**src/rtl/cpu_step_controller.sv**
```systemverilog
// Single-step / free-run clock-enable controller for the CPU datapath, with an optional PC breakpoint.
// Define STEP_COUNTER_EN to build the 16-bit step_count counter; otherwise step_count is tied to zero.
module cpu_step_controller #(
  parameter int DEBOUNCE_CYCLES = 500000,
  parameter int RUN_DIV         = 25000000,
  parameter int PC_W            = 8
) (
  input  logic            clk,
  input  logic            rst,
  input  logic            step_btn_n,
  input  logic            run_sw,
  input  logic            brk_en,
  input  logic [PC_W-1:0] brk_addr,
  input  logic [PC_W-1:0] pc,
  output logic            cpu_en,
  output logic            halted,
  output logic [1:0]      state,
  output logic [15:0]     step_count
);

  typedef enum logic [1:0] {
    ST_STEP = 2'b00,
    ST_RUN  = 2'b01,
    ST_HALT = 2'b10
  } state_t;

  localparam int DB_W = (DEBOUNCE_CYCLES > 1) ? $clog2(DEBOUNCE_CYCLES) : 1;
  localparam int DV_W = (RUN_DIV > 1) ? $clog2(RUN_DIV) : 1;
  localparam logic [DB_W-1:0] DB_LAST = DB_W'(DEBOUNCE_CYCLES - 1);
  localparam logic [DV_W-1:0] DV_LAST = DV_W'(RUN_DIV - 1);

  logic [1:0]      btn_sync;
  logic [1:0]      run_sync;
  logic            btn_s;
  logic            run_s;
  logic [DB_W-1:0] db_cnt;
  logic            db_level;
  logic            press;
  state_t          state_q;
  state_t          state_d;
  logic [DV_W-1:0] div_q;
  logic [DV_W-1:0] div_d;
  logic            en_d;
  logic            brk_hit;

  // Synchronisers reset to the idle levels: button released, run switch off.
  always_ff @(posedge clk or posedge rst) begin
    if (rst) begin
      btn_sync <= 2'b11;
      run_sync <= 2'b00;
    end else begin
      btn_sync <= {btn_sync[0], step_btn_n};
      run_sync <= {run_sync[0], run_sw};
    end
  end

  assign btn_s = btn_sync[1];
  assign run_s = run_sync[1];

  // The level is accepted only after DEBOUNCE_CYCLES consecutive disagreeing samples.
  always_ff @(posedge clk or posedge rst) begin
    if (rst) begin
      db_cnt   <= '0;
      db_level <= 1'b1;
      press    <= 1'b0;
    end else begin
      press <= 1'b0;
      if (btn_s == db_level) begin
        db_cnt <= '0;
      end else if (db_cnt == DB_LAST) begin
        db_cnt   <= '0;
        db_level <= btn_s;
        press    <= ~btn_s;
      end else begin
        db_cnt <= db_cnt + DB_W'(1);
      end
    end
  end

  assign brk_hit = brk_en & (pc == brk_addr);

  always_comb begin
    state_d = state_q;
    div_d   = div_q;
    en_d    = 1'b0;
    case (state_q)
      ST_STEP: begin
        en_d = press;
        if (run_s) begin
          state_d = ST_RUN;
          div_d   = '0;
        end
      end
      ST_RUN: begin
        if (!run_s) begin
          state_d = ST_STEP;
          div_d   = '0;
        end else if (div_q == DV_LAST) begin
          div_d = '0;
          // Halting here leaves the breakpoint instruction unexecuted.
          if (brk_hit) state_d = ST_HALT;
          else         en_d    = 1'b1;
        end else begin
          div_d = div_q + DV_W'(1);
        end
      end
      ST_HALT: begin
        en_d = press;
        if (!run_s) state_d = ST_STEP;
      end
      default: state_d = ST_STEP;
    endcase
  end

  always_ff @(posedge clk or posedge rst) begin
    if (rst) begin
      state_q <= ST_STEP;
      div_q   <= '0;
      cpu_en  <= 1'b0;
    end else begin
      state_q <= state_d;
      div_q   <= div_d;
      cpu_en  <= en_d;
    end
  end

  assign state  = state_q;
  assign halted = (state_q == ST_HALT);

`ifdef STEP_COUNTER_EN
  logic [15:0] count_q;

  always_ff @(posedge clk or posedge rst) begin
    if (rst)       count_q <= 16'h0000;
    else if (en_d) count_q <= count_q + 16'd1;
  end

  assign step_count = count_q;
`else
  assign step_count = 16'h0000;
`endif

endmodule

```
**config.mk**
```make
export PLATFORM = asap7
export DESIGN_NAME = cpu_step_controller
export DESIGN_NICKNAME = d
export VERILOG_FILES = /design/src/rtl/cpu_step_controller.sv
export SDC_FILE = /design/constraint.sdc
export NUM_CORES = 1
export LEC_CHECK = 0
export ABC_CLOCK_PERIOD_IN_PS = 247
export BUFFER_PORTS_ARGS = -buffer_cell BUFx4_ASAP7_75t_R
export CAP_MARGIN = 20
export CORE_MARGIN = 2.5
export CORE_UTILIZATION = 50
export CORNER = BC
export DETAILED_ROUTE_END_ITERATION = 10
export MAX_ROUTING_LAYER = M5
export PLACE_DENSITY = 0.72
export SLEW_MARGIN = 10
export SYNTH_ARGS = -nofsm -noshare
export SYNTH_HDL_FRONTEND = slang
export SYNTH_SLANG_ARGS = --single-unit
```
**constraint.sdc**
```tcl
# times in ps, capacitances in fF
create_clock -name clk -period 247 [get_ports clk]
set_input_delay 12.35 -clock clk [delete_from_list [all_inputs] [get_ports clk]]
set_output_delay 12.35 -clock clk [all_outputs]
set_load 5 [all_outputs]
```
**asap7_excerpts/config.mk**
```make
# Some lines of asap7/config.mk
# A value set with ?= is a default, which the design's own settings replace.
export DONT_USE_CELLS          = *x1p*_ASAP7* *xp*_ASAP7*
export DONT_USE_CELLS          += SDF* ICG*
export MIN_ROUTING_LAYER       ?= M2
export MIN_CLK_ROUTING_LAYER   ?= M4
export MAX_ROUTING_LAYER       ?= M7
```
**asap7_excerpts/tech.lef**
```lef
# Some lines of asap7/lef/asap7_tech_1x_201209.lef
LAYER M1
  TYPE ROUTING ;
  DIRECTION VERTICAL ;
  PITCH 0.036 ;
  WIDTH 0.018 ;
END M1
LAYER M2
  TYPE ROUTING ;
  DIRECTION HORIZONTAL ;
  WIDTH 0.018 ;
  PITCH 0.045 0.036 ;
END M2
LAYER M3
  TYPE ROUTING ;
  DIRECTION VERTICAL ;
  PITCH 0.036 ;
  WIDTH 0.018 ;
END M3
LAYER M4
  TYPE ROUTING ;
  DIRECTION HORIZONTAL ;
  PITCH 0.048 ;
  WIDTH 0.024 ;
END M4
LAYER M5
  TYPE ROUTING ;
  DIRECTION VERTICAL ;
  PITCH 0.048 ;
  WIDTH 0.024 ;
END M5
LAYER M6
  TYPE ROUTING ;
  DIRECTION HORIZONTAL ;
  PITCH 0.064 ;
  WIDTH 0.032 ;
END M6
LAYER M7
  TYPE ROUTING ;
  DIRECTION VERTICAL ;
  PITCH 0.064 ;
  WIDTH 0.032 ;
  TYPE ROUTING ;
  DIRECTION VERTICAL ;
END M7
# Some lines of asap7/lef/asap7sc7p5t_28_R_1x_220121a.lef
SITE asap7sc7p5t
  CLASS CORE ;
  SIZE 0.054 BY 0.270 ;
END asap7sc7p5t
```
**asap7_excerpts/setRC.tcl**
```tcl
# Some lines of asap7/setRC.tcl
# kohm/um and fF/um, for estimates until the routed wires are extracted.
set_layer_rc -layer M2 -resistance 4.62311E-02 -capacitance 1.84542E-01
set_layer_rc -layer M3 -resistance 3.63251E-02 -capacitance 1.53955E-01
set_layer_rc -layer M4 -resistance 2.03083E-02 -capacitance 1.89434E-01
set_layer_rc -layer M5 -resistance 1.93005E-02 -capacitance 1.71593E-01
set_layer_rc -layer M6 -resistance 1.18619E-02 -capacitance 1.76146E-01
set_layer_rc -layer M7 -resistance 1.25311E-02 -capacitance 1.47030E-01
set_wire_rc -signal -resistance 3.23151E-02 -capacitance 1.73323E-01
set_wire_rc -clock -resistance 5.13971E-02 -capacitance 1.44549E-01
```
**asap7_excerpts/cells.lib**
```liberty
/* An excerpt, not the whole library; the values are those that the flow read. Cells: for some kinds
   of gate, the type with the most instances after synthesis (run 1). Some cells of the worst setup
   path after layout (run 1) are included. Delay tables are given for some arcs of that path, cut to
   the rows and columns near its slews and loads. Units and nominal conditions, the same in each
   file, are given once. Other cells, attributes and tables are omitted. */
/* asap7/lib/NLDM/asap7sc7p5t_INVBUF_RVT_FF_nldm_220122.lib.gz */
library (asap7sc7p5t_INVBUF_RVT_FF_nldm_211120) {
  delay_model : table_lookup;
  capacitive_load_unit (1,ff);
  leakage_power_unit : "1pW";
  time_unit : "1ps";
  voltage_unit : "1V";
  nom_temperature : 0;
  nom_voltage : 0.77;
  operating_conditions (PVT_0P77V_0C) {
    process : 1;
    temperature : 0;
    voltage : 0.77;
  }
  lu_table_template (delay_template_7x7_x1) {
    variable_1 : input_net_transition;
    variable_2 : total_output_net_capacitance;
  }
  cell (BUFx2_ASAP7_75t_R) {
    area : 0.0729;
    leakage_power () {
      value : 86.9786;
    }
    pin (Y) {
      direction : output;
      function : "A";
      max_capacitance : 92.16;
    }
    pin (A) {
      direction : input;
      capacitance : 0.577042;
    }
  }
  cell (BUFx3_ASAP7_75t_R) {
    area : 0.08748;
    pin (Y) {
      direction : output;
      function : "A";
      max_capacitance : 92.16;
      timing () {
        related_pin : "A";
        timing_sense : positive_unate;
        timing_type : combinational;
        cell_fall (delay_template_7x7_x1) {
          index_1 ("10, 20, 40, 80");
          index_2 ("1.44, 2.88, 5.76");
          values ( \
            "13.7892, 15.4008, 18.1104", \
            "16.8735, 18.4813, 21.196", \
            "21.4569, 23.1935, 26.0286", \
            "27.9178, 29.7985, 32.795" \
          );
        }
      }
    }
    pin (A) {
      direction : input;
      capacitance : 0.693513;
    }
  }
}
/* asap7/lib/NLDM/asap7sc7p5t_SIMPLE_RVT_FF_nldm_211120.lib.gz */
library (asap7sc7p5t_SIMPLE_RVT_FF_nldm_250407) {
  lu_table_template (delay_template_7x7) {
    variable_1 : input_net_transition;
    variable_2 : total_output_net_capacitance;
  }
  cell (AND2x2_ASAP7_75t_R) {
    area : 0.08748;
    pin (Y) {
      direction : output;
      function : "(A * B)";
      max_capacitance : 92.16;
      timing () {
        related_pin : "B";
        timing_sense : positive_unate;
        timing_type : combinational;
        cell_rise (delay_template_7x7) {
          index_1 ("5, 10, 20");
          index_2 ("1.44, 2.88");
          values ( \
            "14.5526, 17.064", \
            "16.0074, 18.5079", \
            "18.674, 21.1732" \
          );
        }
      }
    }
    pin (A) {
      direction : input;
      capacitance : 0.565527;
    }
    pin (B) {
      direction : input;
      capacitance : 0.577011;
    }
  }
  cell (AND3x1_ASAP7_75t_R) {
    area : 0.08748;
    cell_leakage_power : 64.4823;
    leakage_power () {
      value : 64.4823;
    }
    pin (Y) {
      direction : output;
      function : "(A * B * C)";
      max_capacitance : 46.08;
    }
    pin (A) {
      direction : input;
      capacitance : 0.653322;
    }
    pin (B) {
      direction : input;
      capacitance : 0.612447;
    }
    pin (C) {
      direction : input;
      capacitance : 0.645417;
    }
  }
  cell (NAND2x1_ASAP7_75t_R) {
    area : 0.08748;
    cell_leakage_power : 73.0228;
    leakage_power () {
      value : 73.0228;
    }
    pin (Y) {
      direction : output;
      function : "(!A) + (!B)";
      max_capacitance : 46.08;
    }
    pin (A) {
      direction : input;
      capacitance : 1.07898;
    }
    pin (B) {
      direction : input;
      capacitance : 1.08055;
    }
  }
  cell (OR3x1_ASAP7_75t_R) {
    area : 0.08748;
    pin (Y) {
      direction : output;
      function : "(A) + (B) + (C)";
      max_capacitance : 46.08;
      timing () {
        related_pin : "B";
        timing_sense : positive_unate;
        timing_type : combinational;
        cell_fall (delay_template_7x7) {
          index_1 ("10, 20, 40");
          index_2 ("1.44, 2.88, 5.76");
          values ( \
            "22.8326, 27.0857, 34.4821", \
            "25.0305, 29.2927, 36.6892", \
            "28.6273, 33.0291, 40.5594" \
          );
        }
      }
    }
    pin (A) {
      direction : input;
      capacitance : 0.653695;
    }
    pin (B) {
      direction : input;
      capacitance : 0.613187;
    }
    pin (C) {
      direction : input;
      capacitance : 0.646268;
    }
  }
  cell (OR4x1_ASAP7_75t_R) {
    area : 0.10206;
    pin (Y) {
      direction : output;
      function : "(A) + (B) + (C) + (D)";
      max_capacitance : 46.08;
      timing () {
        related_pin : "B";
        timing_sense : positive_unate;
        timing_type : combinational;
        cell_fall (delay_template_7x7) {
          index_1 ("20, 40, 80");
          index_2 ("0.72, 1.44, 2.88");
          values ( \
            "26.8262, 29.6945, 34.3977", \
            "30.6761, 33.656, 38.4304", \
            "36.7553, 39.7957, 44.6894" \
          );
        }
      }
      timing () {
        related_pin : "C";
        timing_sense : positive_unate;
        timing_type : combinational;
        cell_fall (delay_template_7x7) {
          index_1 ("10, 20");
          index_2 ("2.88, 5.76");
          values ( \
            "33.4832, 41.4054", \
            "35.2469, 43.1719" \
          );
        }
      }
    }
    pin (A) {
      direction : input;
      capacitance : 0.65693;
    }
    pin (B) {
      direction : input;
      capacitance : 0.613645;
    }
    pin (C) {
      direction : input;
      capacitance : 0.612334;
    }
    pin (D) {
      direction : input;
      capacitance : 0.630443;
    }
  }
  cell (XOR2x2_ASAP7_75t_R) {
    area : 0.16038;
    pin (Y) {
      direction : output;
      function : "(A * !B) + (!A * B)";
      max_capacitance : 92.16;
      timing () {
        related_pin : "B";
        timing_sense : non_unate;
        timing_type : combinational;
        cell_rise (delay_template_7x7) {
          index_1 ("10, 20, 40");
          index_2 ("1.44, 2.88");
          values ( \
            "25.3921, 28.0178", \
            "28.3523, 30.9757", \
            "32.7811, 35.3928" \
          );
        }
      }
    }
    pin (A) {
      direction : input;
      capacitance : 0.995826;
    }
    pin (B) {
      direction : input;
      capacitance : 1.08174;
    }
  }
}
/* asap7/lib/NLDM/asap7sc7p5t_SEQ_RVT_FF_nldm_220123.lib */
library (asap7sc7p5t_SEQ_RVT_FF_nldm_220123) {
  lu_table_template (delay_template_7x7) {
    variable_1 : input_net_transition;
    variable_2 : total_output_net_capacitance;
  }
  cell (DFFASRHQNx1_ASAP7_75t_R) {
    area : 0.37908;
    leakage_power () {
      value : 190.671;
    }
    pin (QN) {
      direction : output;
      function : "IQN";
      max_capacitance : 46.08;
      timing () {
        related_pin : "CLK";
        timing_sense : non_unate;
        timing_type : rising_edge;
        cell_fall (delay_template_7x7) {
          index_1 ("20, 40, 80");
          index_2 ("2.88, 5.76");
          values ( \
            "51.0991, 60.73", \
            "55.2367, 64.8754", \
            "60.7485, 70.3828" \
          );
        }
      }
    }
    pin (CLK) {
      direction : input;
      capacitance : 0.503152;
    }
    pin (D) {
      direction : input;
      capacitance : 0.623429;
    }
    pin (RESETN) {
      direction : input;
      capacitance : 0.802909;
    }
    pin (SETN) {
      direction : input;
      capacitance : 1.16446;
    }
    ff (IQN,IQNN) {
      clear : "!SETN";
      clocked_on : "CLK";
      next_state : "!D";
      preset : "!RESETN";
    }
  }
}
```
; Use of the excerpt's cells after synthesis (run 1)
[synth_cells_by_type]
columns = lib_cell, n, total_area_um2
row1 = DFFASRHQNx1, 53, 20.091
row2 = AND3x1, 30, 2.624
row3 = NAND2x1, 23, 2.012
row4 = BUFx2, 21, 1.531
row5 = OR3x1, 20, 1.750
row6 = OR4x1, 19, 1.939
row7 = XOR2x2, 18, 2.887
row8 = AND2x2, 12, 1.050
row9 = BUFx3, 3, 0.262
row10 = other types (21), 72, 6.736
row11 = total, 271, 40.882

; Slew, load and delay along the final worst setup path (run 1)
; Loads are pin plus wire capacitance. Wire resistance can move a delay away from a plain table lookup.
[layout_path_start]
path_type = register to register
launch_clock_arrival_ps = 41.2
[layout_arcs]
columns = lib_cell, pins, edges, wire_delay_in_ps, input_slew_ps, fanout, output_load_fF, cell_delay_ps
row1 = DFFASRHQNx1, CLK->QN, rise->fall, 0.0, 33.4, 4, 3.15, 54.7
row2 = OR4x1, B->Y, fall->fall, 0.1, 28.6, 3, 2.27, 34.1
row3 = OR4x1, C->Y, fall->fall, 0.2, 18.5, 6, 4.95, 40.5
row4 = BUFx3, A->Y, fall->fall, 0.3, 32.5, 5, 3.81, 22.2
row5 = OR3x1, B->Y, fall->fall, 0.2, 10.7, 3, 2.94, 27.3
row6 = XOR2x2, B->Y, fall->rise, 0.2, 20.3, 1, 0.61, 26.9
row7 = AND2x2, B->Y, rise->rise, 0.0, 6.9, 1, 0.70, 13.8
[layout_capture]
arrival_time_ps = 261.7
t_required_ps = 277.0
slack_ps = 15.2

==> results.yml, run 1 <==
critical_path:
  r2r_slack_ps: 15
  cp_max_fo: 6
  r2r-start: "div_q[3]"
  cp.arrival_ps: 262
  path_cells: "OR4x1 -> OR4x1 -> BUFx3 -> OR3x1 -> XOR2x2 -> AND2x2"
  reg2reg_to: "div_q[17]"
  r2r_cells: 6
  worstSetupEndpointType: "register"
  cp_slowest_stage_delay_ps: 55
  critPathMostFrequentCell: "OR4x1"
  path_class: "reg -> reg"
  cp_slowest_cell: "DFFASRHQNx1"
  crit_path_start_kind: "register"
  crit_required_ps: 277
clock_network:
  cts_sinks: 53
  cts_resized: 0
  cts_buffers: 5
  clockRootBuffer: "BUFx2"
  h-tree-depth: 2
  cts_tree: "built"
  cts.path.max_buffers: 2
  cts_hold_buffers: 7
  path_clk_slew_ps: 36
  cts_setup_buffers: 0
  clock_latency_ps: 44
synth:
  yosys_warnings: 1
  synth_seq_cells: 53
  yosys.area.top_type: "DFFASRHQNx1"
  yosysUniqueCellTypes: 30
  synth_common_cells: "DFFASRHQNx1 (53), AND3x1 (30), NAND2x1 (23)"
  synth_most_common_cell: "DFFASRHQNx1"
  syn_inst: 271
  avgSynthCellArea_um2: 0.151
  yosysTopAreaCellShare_pct: 49.1
  yosysSeqAreaShare_pct: 49.1
  syn-cell-area_um2: 40.9
  ys_dominant_reg_cell: "DFFASRHQNx1"
  async_flop_share_pct: 100
  synth_area_leaders: "DFFASRHQNx1 (49%), XOR2x2 (7.1%), AND3x1 (6.4%), NAND2x1 (4.9%), OR4x1 (4.7%)"
sta:
  rsz0062_at_grt: "no"
  hold_violations: 0
  slew_violations: 0
  max_freq_mhz: 4310
  fin_crit_ps: 232
  slew_headroom_pct: 69.0
  worstMarginPinSlew_ps: 99.2
  finalSetupViolCount: 0
  fin_ws_ps: 15.2
  fin_crit_sh_pct: 93.8
  tns_ps: 0
  fin_skew_ps: 5.51
drt:
  ant_nets: 0
  route.detailed.drc: 0
  post_drt_wl_per_cell_um: 1.66
  routed-wl-m4_um: 42
  via_per_inst: 6.18
  wirelength_um: 715
  dr.pass1.iters: 3
  wirelength_m2_um: 248
  drt-initial-drc-count: 47
  wl_m3_um: 367
  vias: 2669
power_and_ir_drop:
  peakVddDrop_mv: 3.74
  power.leakage_nw: 23.0
  powerDensity_nw_per_um2: 8720
grt:
  grt_max_degree: 25
  grt_first_pass_wirelength_um: 1170
  grt_use_total_pct: 5.75
  overflow: 0
  grt_pass1_vias: 2524
floorplanning:
  die_h_um: 14.0
  design.core.area_um2: 77.4
  die_area_um2: 197
  die_width_um: 14.0
  rows: 32
  io-pin-count: 41
  initial_core_util_pct: 52.8
finish:
  antenna_cells: 0
  synthToLayoutAreaGrowth_pct: 19.6
  final_layout_size_suffix_gt1_share_pct: 28.8
  post-route-util_pct: 63.1
  nets: 388
place:
  dp_hpwl_um: 576
  detailedPlace.worstSlack_ps: 21.7
  place_congestion: 0.592
  portBuffers: 24
worst_hold_path:
  hold_path.class: "in -> async"
run_status:
  status: "complete, no violations"
run:
  drv_cap: 0
registers in the layout (all words and copies together) (netlist names):
register and count:
btn_sync 2, cpu_en 1, db_cnt 19, db_level 1
div_q 25, press 1, run_sync 2, state 2
how the worst max path moves through the flow:
stage              start    endpoint  slack, ps  cells past startpoint
3_3_place_gp    div_q[3]   div_q[17]         23                      6
5_1_grt         div_q[3]   div_q[20]          9                      5
2_1_floorplan  db_cnt[0]  db_cnt[15]         17                      6
3_5_place_dp    div_q[3]   div_q[17]         22                      6
4_1_cts         div_q[3]   div_q[17]         15                      6
6_report        div_q[3]   div_q[17]         15                      6
per-layer routing:
| metal | track usage [%] | part of all wire [%] |
|---|---|---|
| M7 | - | 0 |
| M5 | 2.33 | 8.0 |
| M6 | - | 0 |
| M4 | 1.36 | 5.9 |
| M2 | 8.60 | 35 |
| M3 | 9.23 | 51 |
critical path, delay by kind of cell, from the launching register on:
family        cells  cell delay, ps
buf+inv           1              22
flops             1              55
simple gates      4             116
xor+xnor          1              27
report_power, final:
group	internal (mW)	switching (mW)	total [mW]	leakage (nW)
combinational	0.0296	0.0417	0.0713	17.0
clock	0.0603	0.102	0.162	0.544
sequential	0.189	0.00386	0.193	5.40
total	0.279	0.147	0.426	23.0
placed cells by master (no fill, tap or decap):
master,n
DFFASRHQNx1,53
TIEHIx1,53
AND3x1,30
BUFx4,24
NAND2x1,23
OR3x1,20
OR4x1,19
XOR2x2,18
INVx1,16
TIELOx1,16
OAI21x1,15
BUFx3,15
AND2x2,12
BUFx2,12
OR2x2,11
OR5x1,5
AO21x1,3
NOR2x1,3
OA211x2,3
OA21x2,2
AND3x2,2
INVx3,2
AND4x1,1
NAND3x1,1
AO32x1,1
NOR3x1,1
OR4x2,1
OR3x2,1
OA31x2,1
AOI21x1,1
AND2x4,1
AO22x1,1
BUFx12,1
per-stage QoR:
step	cells	cell area [µm²]	power [mW]	hold slack, ps
final	432	48.9	0.426	1.74
after floorplan	338	43.8	0.255	2.38
after global routing	432	48.9	0.442	0.775
after global placement	417	47.6	0.267	18.7
after detailed placement	417	47.6	0.268	18.7
after CTS	432	48.9	0.430	0.946
cell type report:
class | count | area (µm²)
timing repair buffer | 46 | 4.27
tie | 69 | 3.02
clock buffer | 6 | 0.598
tap | 64 | 1.87
fill | 410 | 28.5
sequential | 53 | 20.1
clock inverter | 2 | 0.146
multi-input combinational | 176 | 18.2
inverter | 16 | 0.700
cell families (layout without fill, tap and decap cells):
family,Yosys count,after routing,synth area share [%]
buf+inv,40,70,6.10
other cells,2,69,0.214
compound gates,27,27,7.70
flops,53,53,49.1
simple gates,131,131,29.8
xor+xnor,18,18,7.06
Power figures use the tool's default switching activity.
==> run 2, diff against run 1 <==
--- a/config.mk
+++ b/config.mk
@@ -9,11 +9,12 @@
 export BUFFER_PORTS_ARGS = -buffer_cell BUFx4_ASAP7_75t_R
 export CAP_MARGIN = 20
 export CORE_MARGIN = 2.5
-export CORE_UTILIZATION = 50
+export CORE_UTILIZATION = 58
 export CORNER = BC
 export DETAILED_ROUTE_END_ITERATION = 10
 export MAX_ROUTING_LAYER = M5
-export PLACE_DENSITY = 0.72
+export PLACE_DENSITY = 0.81
+export REMOVE_ABC_BUFFERS = 1
 export SLEW_MARGIN = 10
 export SYNTH_ARGS = -nofsm -noshare
 export SYNTH_HDL_FRONTEND = slang
==> run 2 against run 1 <==
Against the previous run: sequential share of layout area grew 0.098 points; clock-buffer cell count grew 2; clock skew shrank 0.99 ps; worst hold slack gained 0.35 ps; via count grew 1.2%; non-clock buffer count shrank 3; sequential power is essentially flat; combinational power shrank 1%; die area shrank 9.0%; global-route usage grew 0.79 points; final area shrank 0.24%; fmax grew 0.42%; critical path type unchanged; largest cell class unchanged; largest power group unchanged; highest routed layer unchanged.
==> results.yml, run 2 (synthesis gave the netlist of run 1 again) <==
run_status:
  status: "complete, no violations"
place:
  place_congestion: 0.583
  portBuffers: 24
  place_area_um2: 47.3
  dp_hpwl_um: 567
power_and_ir_drop:
  finalPower_mw: 0.455
  powerDensity_nw_per_um2: 9320
  power.leakage_nw: 22.9
  peakVddDrop_mv: 3.63
floorplanning:
  design.core.area_um2: 67.4
  die_h_um: 13.4
  initial_core_util_pct: 60.7
  die_area_um2: 179
  io-pin-count: 41
  die_width_um: 13.4
  rows: 30
grt:
  overflow: 0
  grt_first_pass_wirelength_um: 1200
  grt_max_degree: 24
  grt_use_total_pct: 6.54
  grt_pass1_vias: 2406
critical_path:
  path_class: "reg -> reg"
  crit_required_ps: 287
  cp.arrival_ps: 270
  worstSetupEndpointType: "register"
  cp_max_fo: 12
  crit_path_start_kind: "register"
  r2r_cells: 5
finish:
  final_cell_mix: "DFFASRHQNx1 (53), TIEHIx1 (53), AND3x1 (30)"
  final_layout_size_suffix_gt1_share_pct: 28.2
  regMostFlops: "div_q"
  largest_register_ffs: 25
  top_regs: "div_q: 25 flops, db_cnt: 19 flops"
  antenna_cells: 0
  synthToLayoutAreaGrowth_pct: 19.3
  nets: 385
  fin_area_um2: 48.8
drt:
  wirelength_um: 721
  wl_m3_um: 368
  ant_nets: 0
  route.detailed.drc: 0
  wirelength_m2_um: 257
  routed-wl-m4_um: 63
  post_drt_wl_per_cell_um: 1.70
  drt-initial-drc-count: 67
  via_per_inst: 6.35
  vias: 2700
  dr.pass1.iters: 2
sta:
  rsz0062_at_grt: "no"
  fin_crit_ps: 231
  slew_violations: 0
  fin_crit_sh_pct: 93.4
  worstMarginPinSlew_ps: 96.4
  hold_slack_ps: 2.10
  finalSetupViolCount: 0
  hold_violations: 0
  fin_skew_ps: 4.53
  max_freq_mhz: 4330
  slew_headroom_pct: 69.9
  tns_ps: 0
clock_network:
  cts_buffers: 5
  cts_setup_buffers: 0
  cts_tree: "built"
  h-tree-depth: 2
  cts.path.max_buffers: 2
  cts_sinks: 53
  path_clk_slew_ps: 34
  clock_latency_ps: 43
  clockRootBuffer: "BUFx2"
worst_hold_path:
  hold_path.class: "in -> async"
run:
  drv_cap: 0
==> run 2: cell types whose count changed in the layout (fill, tap and decap cells not counted) <==
cell | before | now
INVx3 | 2 | 0
BUFx8 | 0 | 2
BUFx3 | 15 | 11
BUFx6f | 0 | 1
==> run 2: power breakdown <==
group	internal [mW]	total (mW)	switching [mW]
combinational	0.0291	0.0703	0.0411
clock	0.0918	0.191	0.0990
sequential	0.189	0.194	0.00443
==> run 2: area by class of cell <==
cell class	count	area, µm²
clock buffers	8	0.948
well taps	60	1.75
inverters	16	0.700
repair buffers	43	4.07
fillers	331	18.6
tie cells	69	3.02
flip-flops and latches	53	20.1
multi-input cells	176	18.2
==> run 2: final timing paths <==
kind                             start  slack (ps)           to
min reg2reg                run_sync[0]          31  run_sync[1]
min in group clk                run_sw           6  run_sync[0]
min                                rst           2    db_cnt[9]
max                          div_q[14]          16    div_q[18]
max in group asynchronous          rst         176    div_q[10]
max reg2reg                  div_q[14]          16    div_q[18]
==> run 2: metal layers <==
layer  GRT usage [%]  share of wire, %
M7                 -                 0
M6                 -                 0
M5              1.67               4.4
M4              1.50               8.7
M3              10.2                51
M2              11.0                36
==> run 2: per-stage QoR <==
step / setup WS (ps) / util, % / std cells
global placement: 24.1 / 70.3 / 410
finish: 16.2 / 72.4 / 425
floorplan: 11.4 / - / 314
CTS: 17.8 / 72.4 / 425
global route: 11.3 / 72.4 / 425
detailed placement: 21.9 / 70.3 / 410
==> run 2: critical path, cell delays in order (launching register included) <==
cell	delay, ps
DFFASRHQNx1	56
OR4x1	37
OR4x1	26
OR3x1	26
AO21x1	38
OA211x2	42
==> run 2: what timing repair did <==
action	in CTS	in global routing
gates resized for setup	0	0
endpoints found under the hold margin	12	0
hold buffers	7	0
